$ cat src/rtl/ar_stride_gen.sv
// Address register with a built-in strided generator: loads from the bus or TR/MBR,
// then each Step advances by a column stride, adding a row skip at end of row.
module ar_stride_gen #(
  parameter int ADDR_W   = 16,
  parameter int COL_W    = 8,
  parameter int SAT_MODE = 0
) (
  input  logic                clk,
  input  logic                rst_n,
  input  logic [ADDR_W-1:0]   in_bus,
  input  logic                Write,
  input  logic                Ins_Con,
  input  logic [ADDR_W/2-1:0] TR_AR,
  input  logic [ADDR_W/2-1:0] MBR_AR,
  input  logic                Step,
  input  logic [ADDR_W-1:0]   Col_Stride,
  input  logic [ADDR_W-1:0]   Row_Skip,
  input  logic [COL_W-1:0]    Row_Len,
  output logic [ADDR_W-1:0]   out_bus,
  output logic [COL_W-1:0]    Col_Cnt,
  output logic                Row_End,
  output logic                Ovf
);

  localparam int HALF_W = ADDR_W / 2;

  logic [ADDR_W-1:0] addr_reg, addr_next;
  logic [COL_W-1:0]  col_cnt_reg, col_cnt_next;
  logic              row_end_reg, row_end_next;
  logic              ovf_reg, ovf_next;

  logic [COL_W-1:0]  row_len_eff;
  logic              row_last;
  logic [ADDR_W:0]   inc;
  logic [ADDR_W+1:0] sum;
  logic              carry;
  logic [ADDR_W-1:0] addr_on_carry;
  logic [ADDR_W-1:0] concat_load;

  assign concat_load = {TR_AR[HALF_W-1:0], MBR_AR[HALF_W-1:0]};

  // A zero row length behaves as one Step per row.
  assign row_len_eff = (Row_Len == '0) ? COL_W'(1) : Row_Len;
  // Strict equality: a counter already past a shrunk row length runs on and wraps.
  assign row_last    = (col_cnt_reg == row_len_eff - COL_W'(1));
  assign inc         = {1'b0, Col_Stride} + (row_last ? {1'b0, Row_Skip} : '0);
  assign sum         = {2'b00, addr_reg} + {1'b0, inc};
  assign carry       = |sum[ADDR_W+1:ADDR_W];

  generate
    if (SAT_MODE != 0) begin : g_sat
      assign addr_on_carry = '1;
    end else begin : g_wrap
      assign addr_on_carry = sum[ADDR_W-1:0];
    end
  endgenerate

  always_comb begin
    addr_next    = addr_reg;
    col_cnt_next = col_cnt_reg;
    row_end_next = 1'b0;
    ovf_next     = ovf_reg;
    if (Write) begin
      addr_next    = in_bus;
      col_cnt_next = '0;
      ovf_next     = 1'b0;
    end else if (Ins_Con) begin
      addr_next    = concat_load;
      col_cnt_next = '0;
      ovf_next     = 1'b0;
    end else if (Step) begin
      if (row_last) begin
        col_cnt_next = '0;
        row_end_next = 1'b1;
      end else begin
        col_cnt_next = col_cnt_reg + COL_W'(1);
      end
      if (carry) begin
        addr_next = addr_on_carry;
        ovf_next  = 1'b1;
      end else begin
        addr_next = sum[ADDR_W-1:0];
      end
    end
  end

  always_ff @(posedge clk) begin
    if (!rst_n) begin
      addr_reg    <= '0;
      col_cnt_reg <= '0;
      row_end_reg <= 1'b0;
      ovf_reg     <= 1'b0;
    end else begin
      addr_reg    <= addr_next;
      col_cnt_reg <= col_cnt_next;
      row_end_reg <= row_end_next;
      ovf_reg     <= ovf_next;
    end
  end

  assign out_bus = addr_reg;
  assign Col_Cnt = col_cnt_reg;
  assign Row_End = row_end_reg;
  assign Ovf     = ovf_reg;

endmodule
$ cat config.mk
export PLATFORM = asap7
export DESIGN_NAME = ar_stride_gen
export DESIGN_NICKNAME = d
export VERILOG_FILES = /design/src/rtl/ar_stride_gen.sv
export SDC_FILE = /design/constraint.sdc
export NUM_CORES = 1
export LEC_CHECK = 0
export ABC_AREA = 1
export BUFFER_PORTS_ARGS = -buffer_cell BUFx2_ASAP7_75t_R
export CORE_AREA = 1 1 11.5 11.7
export CORNER = TC
export CTS_CLUSTER_DIAMETER = 25
export CTS_CLUSTER_SIZE = 14
export DETAILED_ROUTE_END_ITERATION = 10
export DIE_AREA = 0 0 12.5 12.7
export PLACE_DENSITY = 0.75
export RECOVER_POWER = 25
export SLEW_MARGIN = 20
export SYNTH_ARGS = -nofsm -noshare
export SYNTH_HDL_FRONTEND = slang
export SYNTH_SLANG_ARGS = --single-unit
$ cat constraint.sdc
# times in ps, capacitances in fF
create_clock -name clk -period 1030 [get_ports clk]
set_clock_uncertainty 10 [all_clocks]
set_input_delay 154.5 -clock clk [delete_from_list [all_inputs] [get_ports clk]]
set_output_delay 154.5 -clock clk [all_outputs]
set_load 1 [all_outputs]
==> results.ini, run 1 <==
[logic_synthesis]
dominantRegCellSynth=DFFHQNx1
synthCells=455
ys_top_cells_by_area=DFFHQNx1 (14%), AOI21x1 (9.9%), NOR2x1 (7.7%)
post_synth_most_frequent_cells=INVx1 (56), NOR2x1 (47), AOI21x1 (45), NAND2x1 (45), AO21x1 (37)
number_of_register_bits_inferred_by_synthesis=26
synth_adder_area_share=0.07021
synthDistinctLibCells=32
fraction_of_the_mapped_netlist_area_in_compound_gates=0.2940
yosysTopAreaCellShare=0.1426
mappedNetlistArea_um2=53.16
synthesis.area_per_instance_um2=0.1168
synth.most_common_cell=INVx1
syn_nets=549
synthSimpleGateAreaFrac=0.3075
synthesis_warnings=1
netlist.top_cell.by_area=DFFHQNx1
post_synthesis_xor_xnor_area_fraction=0.1119
yosysSeqAreaShare=0.1426
synth_async_sr_flop_share=0
combinational_family_with_the_most_area_after_synthesis=simple AND/OR/NAND/NOR gates

[floorplanning]
core_area_um2=109.7
top_level_ports=103
die_area_um2=158.8
initial_utilization=0.4844
rows=39
floorplan.die.height_um=12.70
die_width_um=12.50

[clocking]
cts.clk_slew.worst_paths_ps=50
cts_made_buffers=3
numClockSinks=26
cts_setup_buffers=0
htreeDepth=1
insertion_delay_ps=55
clockBufferDepth=2
postCtsHoldBufs=0
root_buffer=BUFx2
post_cts_sizing_count=0
cts_tree=built

[job]
maxCapViolCount=0

[routing]
wl_um=1151
via_count=4078
detail_route.drc_violations=0
viasPerCell=6.514
firstDrtPassIters=4
ant_nets=0
initialDrtViolationCount=26
average_wire_per_cell_in_the_routed_design_um=1.839

[grt]
first_global_vias=4251
overall_overflow_remaining_after_global_route=0
maximum_number_of_pins_on_one_net_before_global_route_repair=25
global_route_wire_length_before_repair_um=1858
global_route.usage.total=0.08977

[final_layout]
layout.filler_cells=639
area.growth.synth_to_final_pct=16.62
nets=643
final_layout_size_suffix_gt1_frac=0.4015
final_core_util=0.5649
antenna_cells=0

[setup_path]
max_fo_critical_path=17
critical_path_launch_point=Row_Len[1]
criticalPathCategory=primary input to flip-flop
worst_setup_path_end_kind=flip-flop
worst_r2r_path_depth=18
worst_ep_arrival_time_ps=768
cp_capture_point=out_bus[7]
crit-reg2reg-capture=out_bus[7]
crit_required_ps=1065
reg2reg_slack_ps=369
worst_r2r_startpoint=Col_Cnt[1]
critPathLaunchType=primary input

[pwr]
pwr_density_cell_nw_per_um2=1974
worst_ir_drop_vdd_mv=0.6387
power_leakage_nw=49.46

[timing]
final_period_minus_worst_setup_slack_ps=733.9
worst_pin_slew_ps=156.9
rsz_0062_raised_after_global_routing=no
setup_viol=0
max-slew-margin-rel=0.5096
final-hold-violation-count=0
timing.final.max_slew_violations=0
min_period_over_period=0.7125
max_clock_freq_ghz=1.363
final_sum_of_negative_setup_slack_ps=0

[run_status]
status=completed

[worst_hold_path]
holdCritPathClass=flip-flop to flip-flop
worst_hold_startpoint=Ovf

[place]
dp_hpwl_um=976.5
port_buffers=102
place_congestion=0.5300

[area by class of cell]
class | instances | area (um2) | share of cell area
Clock buffer | 4 | 0.3353 | 0.005409
Inverter | 60 | 2.712 | 0.04374
Multi-Input combinational cell | 356 | 41.66 | 0.6719
Sequential cell | 26 | 7.582 | 0.1223
Tap cell | 78 | 2.274 | 0.03669
Timing Repair Buffer | 102 | 7.436 | 0.1199
[how the worst min path moves through the flow]
| stage | to | slack, ps | depth (start not counted) |
|---|---|---|---|
| 6_report | Ovf | 44 | 1 |
| 5_1_grt | Ovf | 46 | 1 |
| 4_1_cts | Ovf | 44 | 1 |
| 3_5_place_dp | Ovf | 44 | 1 |
| 3_3_place_gp | Ovf | 44 | 1 |
| 2_1_floorplan | Ovf | 42 | 1 |
[metal layers]
| layer | global-route usage | wire, um | vias up |
|---|---|---|---|
| M2 | 0.1974 | 414 | 2173 |
| M4 | 0.01873 | 102 | 61 |
| M7 | 0 | 0 | - |
| M6 | 0 | 0 | 0 |
| M1 | - | - | 1626 |
| M3 | 0.1906 | 587 | 218 |
| M5 | 0.02808 | 47 | 0 |
[power breakdown]
part	total [mW]	switching [mW]	internal (mW)
registers	0.0329	0.000934	0.0320
clock network	0.0152	0.0104	0.00480
logic	0.0743	0.0406	0.0336
total	0.122	0.0519	0.0704
[state kept, by name (all words and copies together) (netlist names)]
name,flops
out_bus,16
Row_End,1
Ovf,1
Col_Cnt,8
[cells in the final DEF (no fill, tap or decap), types with 9 or more instances in the layout]
cell	synthesis	routed
AND2x2	16	16
AND3x4	9	9
AO21x1	37	37
AOI21x1	45	45
BUFx2	11	105
DFFHQNx1	26	26
FAx1	17	17
INVx1	56	56
NAND2x1	45	45
NOR2x1	47	47
OA21x2	26	26
OAI21x1	30	30
XNOR2x2	12	12
XOR2x2	24	24
[cells by family (layout without fill, tap and decap cells)]
kind of cell	count (synthesis)	after routing
simple gates	155	155
compound gates	145	145
buf+inv	73	166
xor+xnor	37	37
flops	26	26
fa+ha+maj	19	19
[worst max-delay path, cell delays in order]
cell and delay, ps:
BUFx2 21, NOR2x2 22, AND2x4 24, AOI21x1 17, AOI21x1 23, NOR2x1 22, NAND2x2 18, NAND2x2 12
NOR2x2 46, AND3x1 44, FAx1 124, INVx1 43, FAx1 28, INVx1 20, NAND2x1 15, AOI21x1 30
AOI21x1 21, XOR2x2 36, OA21x2 20, OA21x2 21
[per-stage QoR]
step / power [mW] / hold WS (ps) / worst slack [ps] / instances / instance area, um2
6_report: 0.1224 / 44.20 / 296.1 / 626 / 61.99
5_1_grt: 0.1274 / 45.76 / 276.9 / 626 / 61.99
4_1_cts: 0.1231 / 44.11 / 298.9 / 626 / 61.99
3_5_place_dp: 0.1089 / 44.39 / 235.3 / 622 / 61.66
3_3_place_gp: 0.1081 / 44.23 / 252.6 / 622 / 61.66
2_1_floorplan: 0.09572 / 42.01 / 338.6 / 455 / 53.16
Note: power is estimated with default switching activity, not from simulation.
==> inputs of run 2 (changes only) <==
--- a/config.mk
+++ b/config.mk
@@ -13,7 +13,7 @@
 export CTS_CLUSTER_SIZE = 14
 export DETAILED_ROUTE_END_ITERATION = 10
 export DIE_AREA = 0 0 12.5 12.7
-export PLACE_DENSITY = 0.75
+export PLACE_DENSITY = 0.78
 export RECOVER_POWER = 25
 export SLEW_MARGIN = 20
 export SYNTH_ARGS = -nofsm -noshare
==> constraint.sdc (replaced) <==
# times in ps, capacitances in fF
create_clock -name clk -period 670 [get_ports clk]
set_clock_uncertainty 10 [all_clocks]
set_input_delay 100.5 -clock clk [delete_from_list [all_inputs] [get_ports clk]]
set_output_delay 100.5 -clock clk [all_outputs]
set_load 1 [all_outputs]
==> results.ini, run 2 (synthesized netlist as in run 1, its figures left out) <==
[floorplanning]
die_area_um2=158.8
die_width_um=12.50
core_area_um2=109.7
floorplan.die.height_um=12.70
top_level_ports=103
rows=39
initial_utilization=0.4844

[routing]
average_wire_per_cell_in_the_routed_design_um=1.872
wl_um=1181
initialDrtViolationCount=77
firstDrtPassIters=2
route.layer.m2.wl_um=423
via_count=4173
viasPerCell=6.613
m4RoutedLength_um=109
ant_nets=0
detail_route.drc_violations=0
route.m3.wl_um=584

[clocking]
postCtsHoldBufs=0
numClockSinks=26
clockBufferDepth=2
htreeDepth=1
root_buffer=BUFx2
post_cts_sizing_count=0
insertion_delay_ps=56
cts_setup_buffers=0
cts.clk_slew.worst_paths_ps=49
cts_tree=built
cts_made_buffers=3

[setup_path]
kind_of_cell_adding_the_most_delay_to_the_critical_path=simple AND/OR/NAND/NOR gates
delay_contributed_by_the_slowest_stage_of_the_critical_path_ps=103
critical-path-slowest-cell=FAx1
critPathLaunchType=primary input
critPathBufInv=2
criticalPathCategory=primary input to flip-flop
crit_required_ps=704
max_fo_critical_path=10
cp_cell_sequence=BUFx2 > NOR2x2 > NAND2x2 > NOR3x2 > XOR2x2 > NOR2x1 > OAI21x1 > NOR2x2 > BUFx6f > AND3x4 > FAx1 > XNOR2x2 > NOR2x1 > AO21x1 > AO21x1 > XOR2x2 > OAI21x1 > AOI21x1
worst_r2r_path_depth=15
worst_setup_path_end_kind=flip-flop
worst_ep_arrival_time_ps=645
cp_num_cells=18

[timing]
final_sum_of_negative_setup_slack_ps=0
final.setup.worst_slack_ps=58.85
worst_pin_slew_ps=137.2
worst_hold_margin_ps=44.08
final-hold-violation-count=0
max_clock_freq_ghz=1.636
timing.final.max_slew_violations=0
min_period_over_period=0.9122
rsz_0062_raised_after_global_routing=no
max-slew-margin-rel=0.5714
final_period_minus_worst_setup_slack_ps=611.1
setup_viol=0

[pwr]
worst_ir_drop_vdd_mv=0.9762
power_leakage_nw=50.53
pwr_density_cell_nw_per_um2=3036

[grt]
first_global_vias=4275
maximum_number_of_pins_on_one_net_before_global_route_repair=25
overall_overflow_remaining_after_global_route=0
global_route_wire_length_before_repair_um=1925
global_route.usage.total=0.09288

[final_layout]
area.growth.synth_to_final_pct=17.66
antenna_cells=0
final_core_util=0.5699
nets=648
mostFrequentLayoutCells=BUFx2 (105), INVx1 (56), NOR2x1 (47), NAND2x1 (45), AOI21x1 (45)
regArea_um2=7.582
final_layout_size_suffix_gt1_frac=0.4069
multi_input_comb_area_um2=41.66
layout.filler_cells=625
fin_area_um2=62.55
largest_register_ffs=16
mostFrequentLayoutCell=BUFx2

[place]
dp_hpwl_um=1011
place_congestion=0.5302
pre_cts_ws_ps=-7.576
port_buffers=102
detailed_place.area_um2=62.21

[worst_hold_path]
holdCritPathClass=flip-flop to flip-flop
hold-path-cell-count=1

[run_status]
status=completed

[job]
maxCapViolCount=0

==> run 2: cell types whose count changed in the layout (fill, tap and decap cells not counted) <==
cell | before | now
BUFx6f | 0 | 2
BUFx3 | 0 | 3
==> run 2: final timing paths <==
check / startpoint / to / slack, ps
setup / recovery: Row_Len[1] / out_bus[9] / 59
hold / removal: Ovf / Ovf / 44
setup reg to reg: Col_Cnt[7] / out_bus[9] / 74
hold reg to reg: Ovf / Ovf / 44
==> run 2: per-stage QoR <==
step	std cells	total power, mW
after floorplan	455	0.1471
after CTS	631	0.1903
final	631	0.1899
after global placement	627	0.1673
after detailed placement	627	0.1684
after global routing	631	0.1969
==> run 2: cell type report <==
cell class / count / share of cell area
Clock buffer: 4 / 0.005361
Inverter: 60 / 0.04336
Multi-Input combinational cell: 356 / 0.6660
Sequential cell: 26 / 0.1212
Tap cell: 78 / 0.03636
Timing Repair Buffer: 107 / 0.1277
==> run 2: report_power, final <==
part | switching (mW) | internal (mW)
Clock | 0.0163 | 0.00739
Sequential | 0.00147 | 0.0492
Combinational | 0.0629 | 0.0526
==> run 2: per-layer routing <==
| metal | global-route usage | share of wire |
|---|---|---|
| M2 | 0.2016 | 0.36 |
| M3 | 0.1927 | 0.49 |
| M4 | 0.02155 | 0.092 |
| M5 | 0.03555 | 0.054 |
| M6 | 0 | 0 |
| M7 | 0 | 0 |
==> inputs of run 3 (changes only) <==
--- a/config.mk
+++ b/config.mk
@@ -7,13 +7,13 @@
 export LEC_CHECK = 0
 export ABC_AREA = 1
 export BUFFER_PORTS_ARGS = -buffer_cell BUFx2_ASAP7_75t_R
-export CORE_AREA = 1 1 11.5 11.7
+export CORE_AREA = 1 1 12.7 12.9
 export CORNER = TC
 export CTS_CLUSTER_DIAMETER = 25
 export CTS_CLUSTER_SIZE = 14
 export DETAILED_ROUTE_END_ITERATION = 10
-export DIE_AREA = 0 0 12.5 12.7
-export PLACE_DENSITY = 0.78
+export DIE_AREA = 0 0 13.7 13.9
+export PLACE_DENSITY = 0.65
 export RECOVER_POWER = 25
 export SLEW_MARGIN = 20
 export SYNTH_ARGS = -nofsm -noshare
==> results.ini, run 3 (synthesized netlist as in run 1, its figures left out) <==
[routing]
via_count=4148
wl_um=1255
viasPerCell=6.471
firstDrtPassIters=3
initialDrtViolationCount=57
average_wire_per_cell_in_the_routed_design_um=1.958
detail_route.drc_violations=0
ant_nets=0

[setup_path]
cp_cell_sequence=BUFx2 > NOR2x2 > NAND2x2 > NOR3x2 > NAND2x2 > OAI21x1 > INVx2 > OAI21x1 > NOR2x2 > BUFx3 > AND3x4 > FAx1 > XNOR2x2 > NOR2x1 > NAND2x1 > NOR2x1 > AOI21x1 > AND2x2 > OAI21x1 > AOI21x1
worst_ep_arrival_time_ps=649
worst_r2r_path_depth=16
worst_r2r_startpoint=Col_Cnt[7]
delay_contributed_by_the_slowest_stage_of_the_critical_path_ps=102
critical-path-slowest-cell=FAx1
reg2reg_slack_ps=68
worst_path_most_repeated_cell=OAI21x1
criticalPathCategory=primary input to flip-flop
worst_setup_path_end_kind=flip-flop
crit-reg2reg-capture=out_bus[15]
cp_capture_point=out_bus[15]
critPathLaunchType=primary input
critical_path_launch_point=Row_Len[1]
crit_required_ps=706
max_fo_critical_path=12

[clocking]
numClockSinks=26
root_buffer=BUFx4
post_cts_sizing_count=0
cts.clk_slew.worst_paths_ps=32
clockBufferDepth=2
postCtsHoldBufs=0
insertion_delay_ps=57
cts_made_buffers=3
cts_setup_buffers=0
cts_tree=built
htreeDepth=1

[timing]
setup_viol=0
rsz_0062_raised_after_global_routing=no
min_period_over_period=0.9161
max_clock_freq_ghz=1.629
timing.final.max_slew_violations=0
worst_pin_slew_ps=135.1
final-hold-violation-count=0
final_period_minus_worst_setup_slack_ps=613.8
max-slew-margin-rel=0.5777

[place]
place_congestion=0.5576
detailed_place.area_um2=62.56
dp_hpwl_um=1068
port_buffers=102

[pwr]
pwr_density_cell_nw_per_um2=3072
worst_ir_drop_vdd_mv=0.8008
power_leakage_nw=50.81
totalPowerFinal_mw=0.1934

[final_layout]
nets=650
mostFrequentLayoutCell=BUFx2
mostFrequentLayoutCells=BUFx2 (102), INVx1 (56), NOR2x1 (47), NAND2x1 (45), AOI21x1 (45)
largest_register_ffs=16
fin_area_um2=62.94
layout.filler_cells=755
final_layout_size_suffix_gt1_frac=0.4090
final_core_util=0.4648
area.growth.synth_to_final_pct=18.40
multi_input_comb_area_um2=41.66
antenna_cells=0
regArea_um2=7.582

[grt]
first_global_vias=4151
global_route_wire_length_before_repair_um=2029
overall_overflow_remaining_after_global_route=0
maximum_number_of_pins_on_one_net_before_global_route_repair=25
global_route.usage.total=0.08205

[floorplanning]
floorplan.die.height_um=13.90
die_area_um2=190.4
initial_utilization=0.3926
die_width_um=13.70
top_level_ports=103
rows=43
core_area_um2=135.4

[run_status]
status=completed

[worst_hold_path]
holdCritPathClass=flip-flop to flip-flop

[job]
maxCapViolCount=0

==> run 3: layer usage <==
layer | track usage | wire (um)
M7 | 0 | 0
M6 | 0 | 0
M5 | 0.02433 | 54
M4 | 0.02380 | 117
M3 | 0.1713 | 606
M2 | 0.1782 | 476
==> run 3: through the flow <==
step / setup WS [ps] / hold WS, ps / instances / setup TNS [ps]
finish: 56.20 / 44.25 / 641 / 0
global route: 30.33 / 49.11 / 641 / 0
CTS: 54.56 / 44.91 / 641 / 0
detailed placement: -12.19 / 45.15 / 637 / -38.68
global placement: 1.000 / 44.18 / 637 / 0
floorplan: 32.60 / 42.01 / 455 / 0
==> run 3: final cells by class <==
| type | instances | area share |
|---|---|---|
| clock buffers | 3 | 0.004864 |
| clock inverters | 1 | 0.001158 |
| inverters | 60 | 0.04309 |
| multi-input cells | 356 | 0.6618 |
| flip-flops and latches | 26 | 0.1205 |
| well taps | 86 | 0.03984 |
| repair buffers | 109 | 0.1288 |
==> run 3: report_power, final <==
part / total (mW) / internal [mW] / switching (mW)
sequential: 0.0508 / 0.0493 / 0.00151
clock: 0.0260 / 0.00888 / 0.0171
combinational: 0.117 / 0.0527 / 0.0638
total: 0.193 / 0.111 / 0.0824
==> run 3: worst min-delay path by stage <==
stage	startpoint	end	slack, ps	cells after the start
global placement	Ovf	Ovf	44	1
floorplan	Ovf	Ovf	42	1
detailed placement	Ovf	Ovf	45	1
finish	Ovf	Ovf	44	1
global route	Ovf	Ovf	49	1
CTS	Ovf	Ovf	45	1
==> run 3: critical path, delay by kind of cell <==
family,cells,cell delay [ps]
simple gates,10,237
buf+inv,3,73
fa+ha+maj,1,102
xor+xnor,1,54
compound gates,5,76
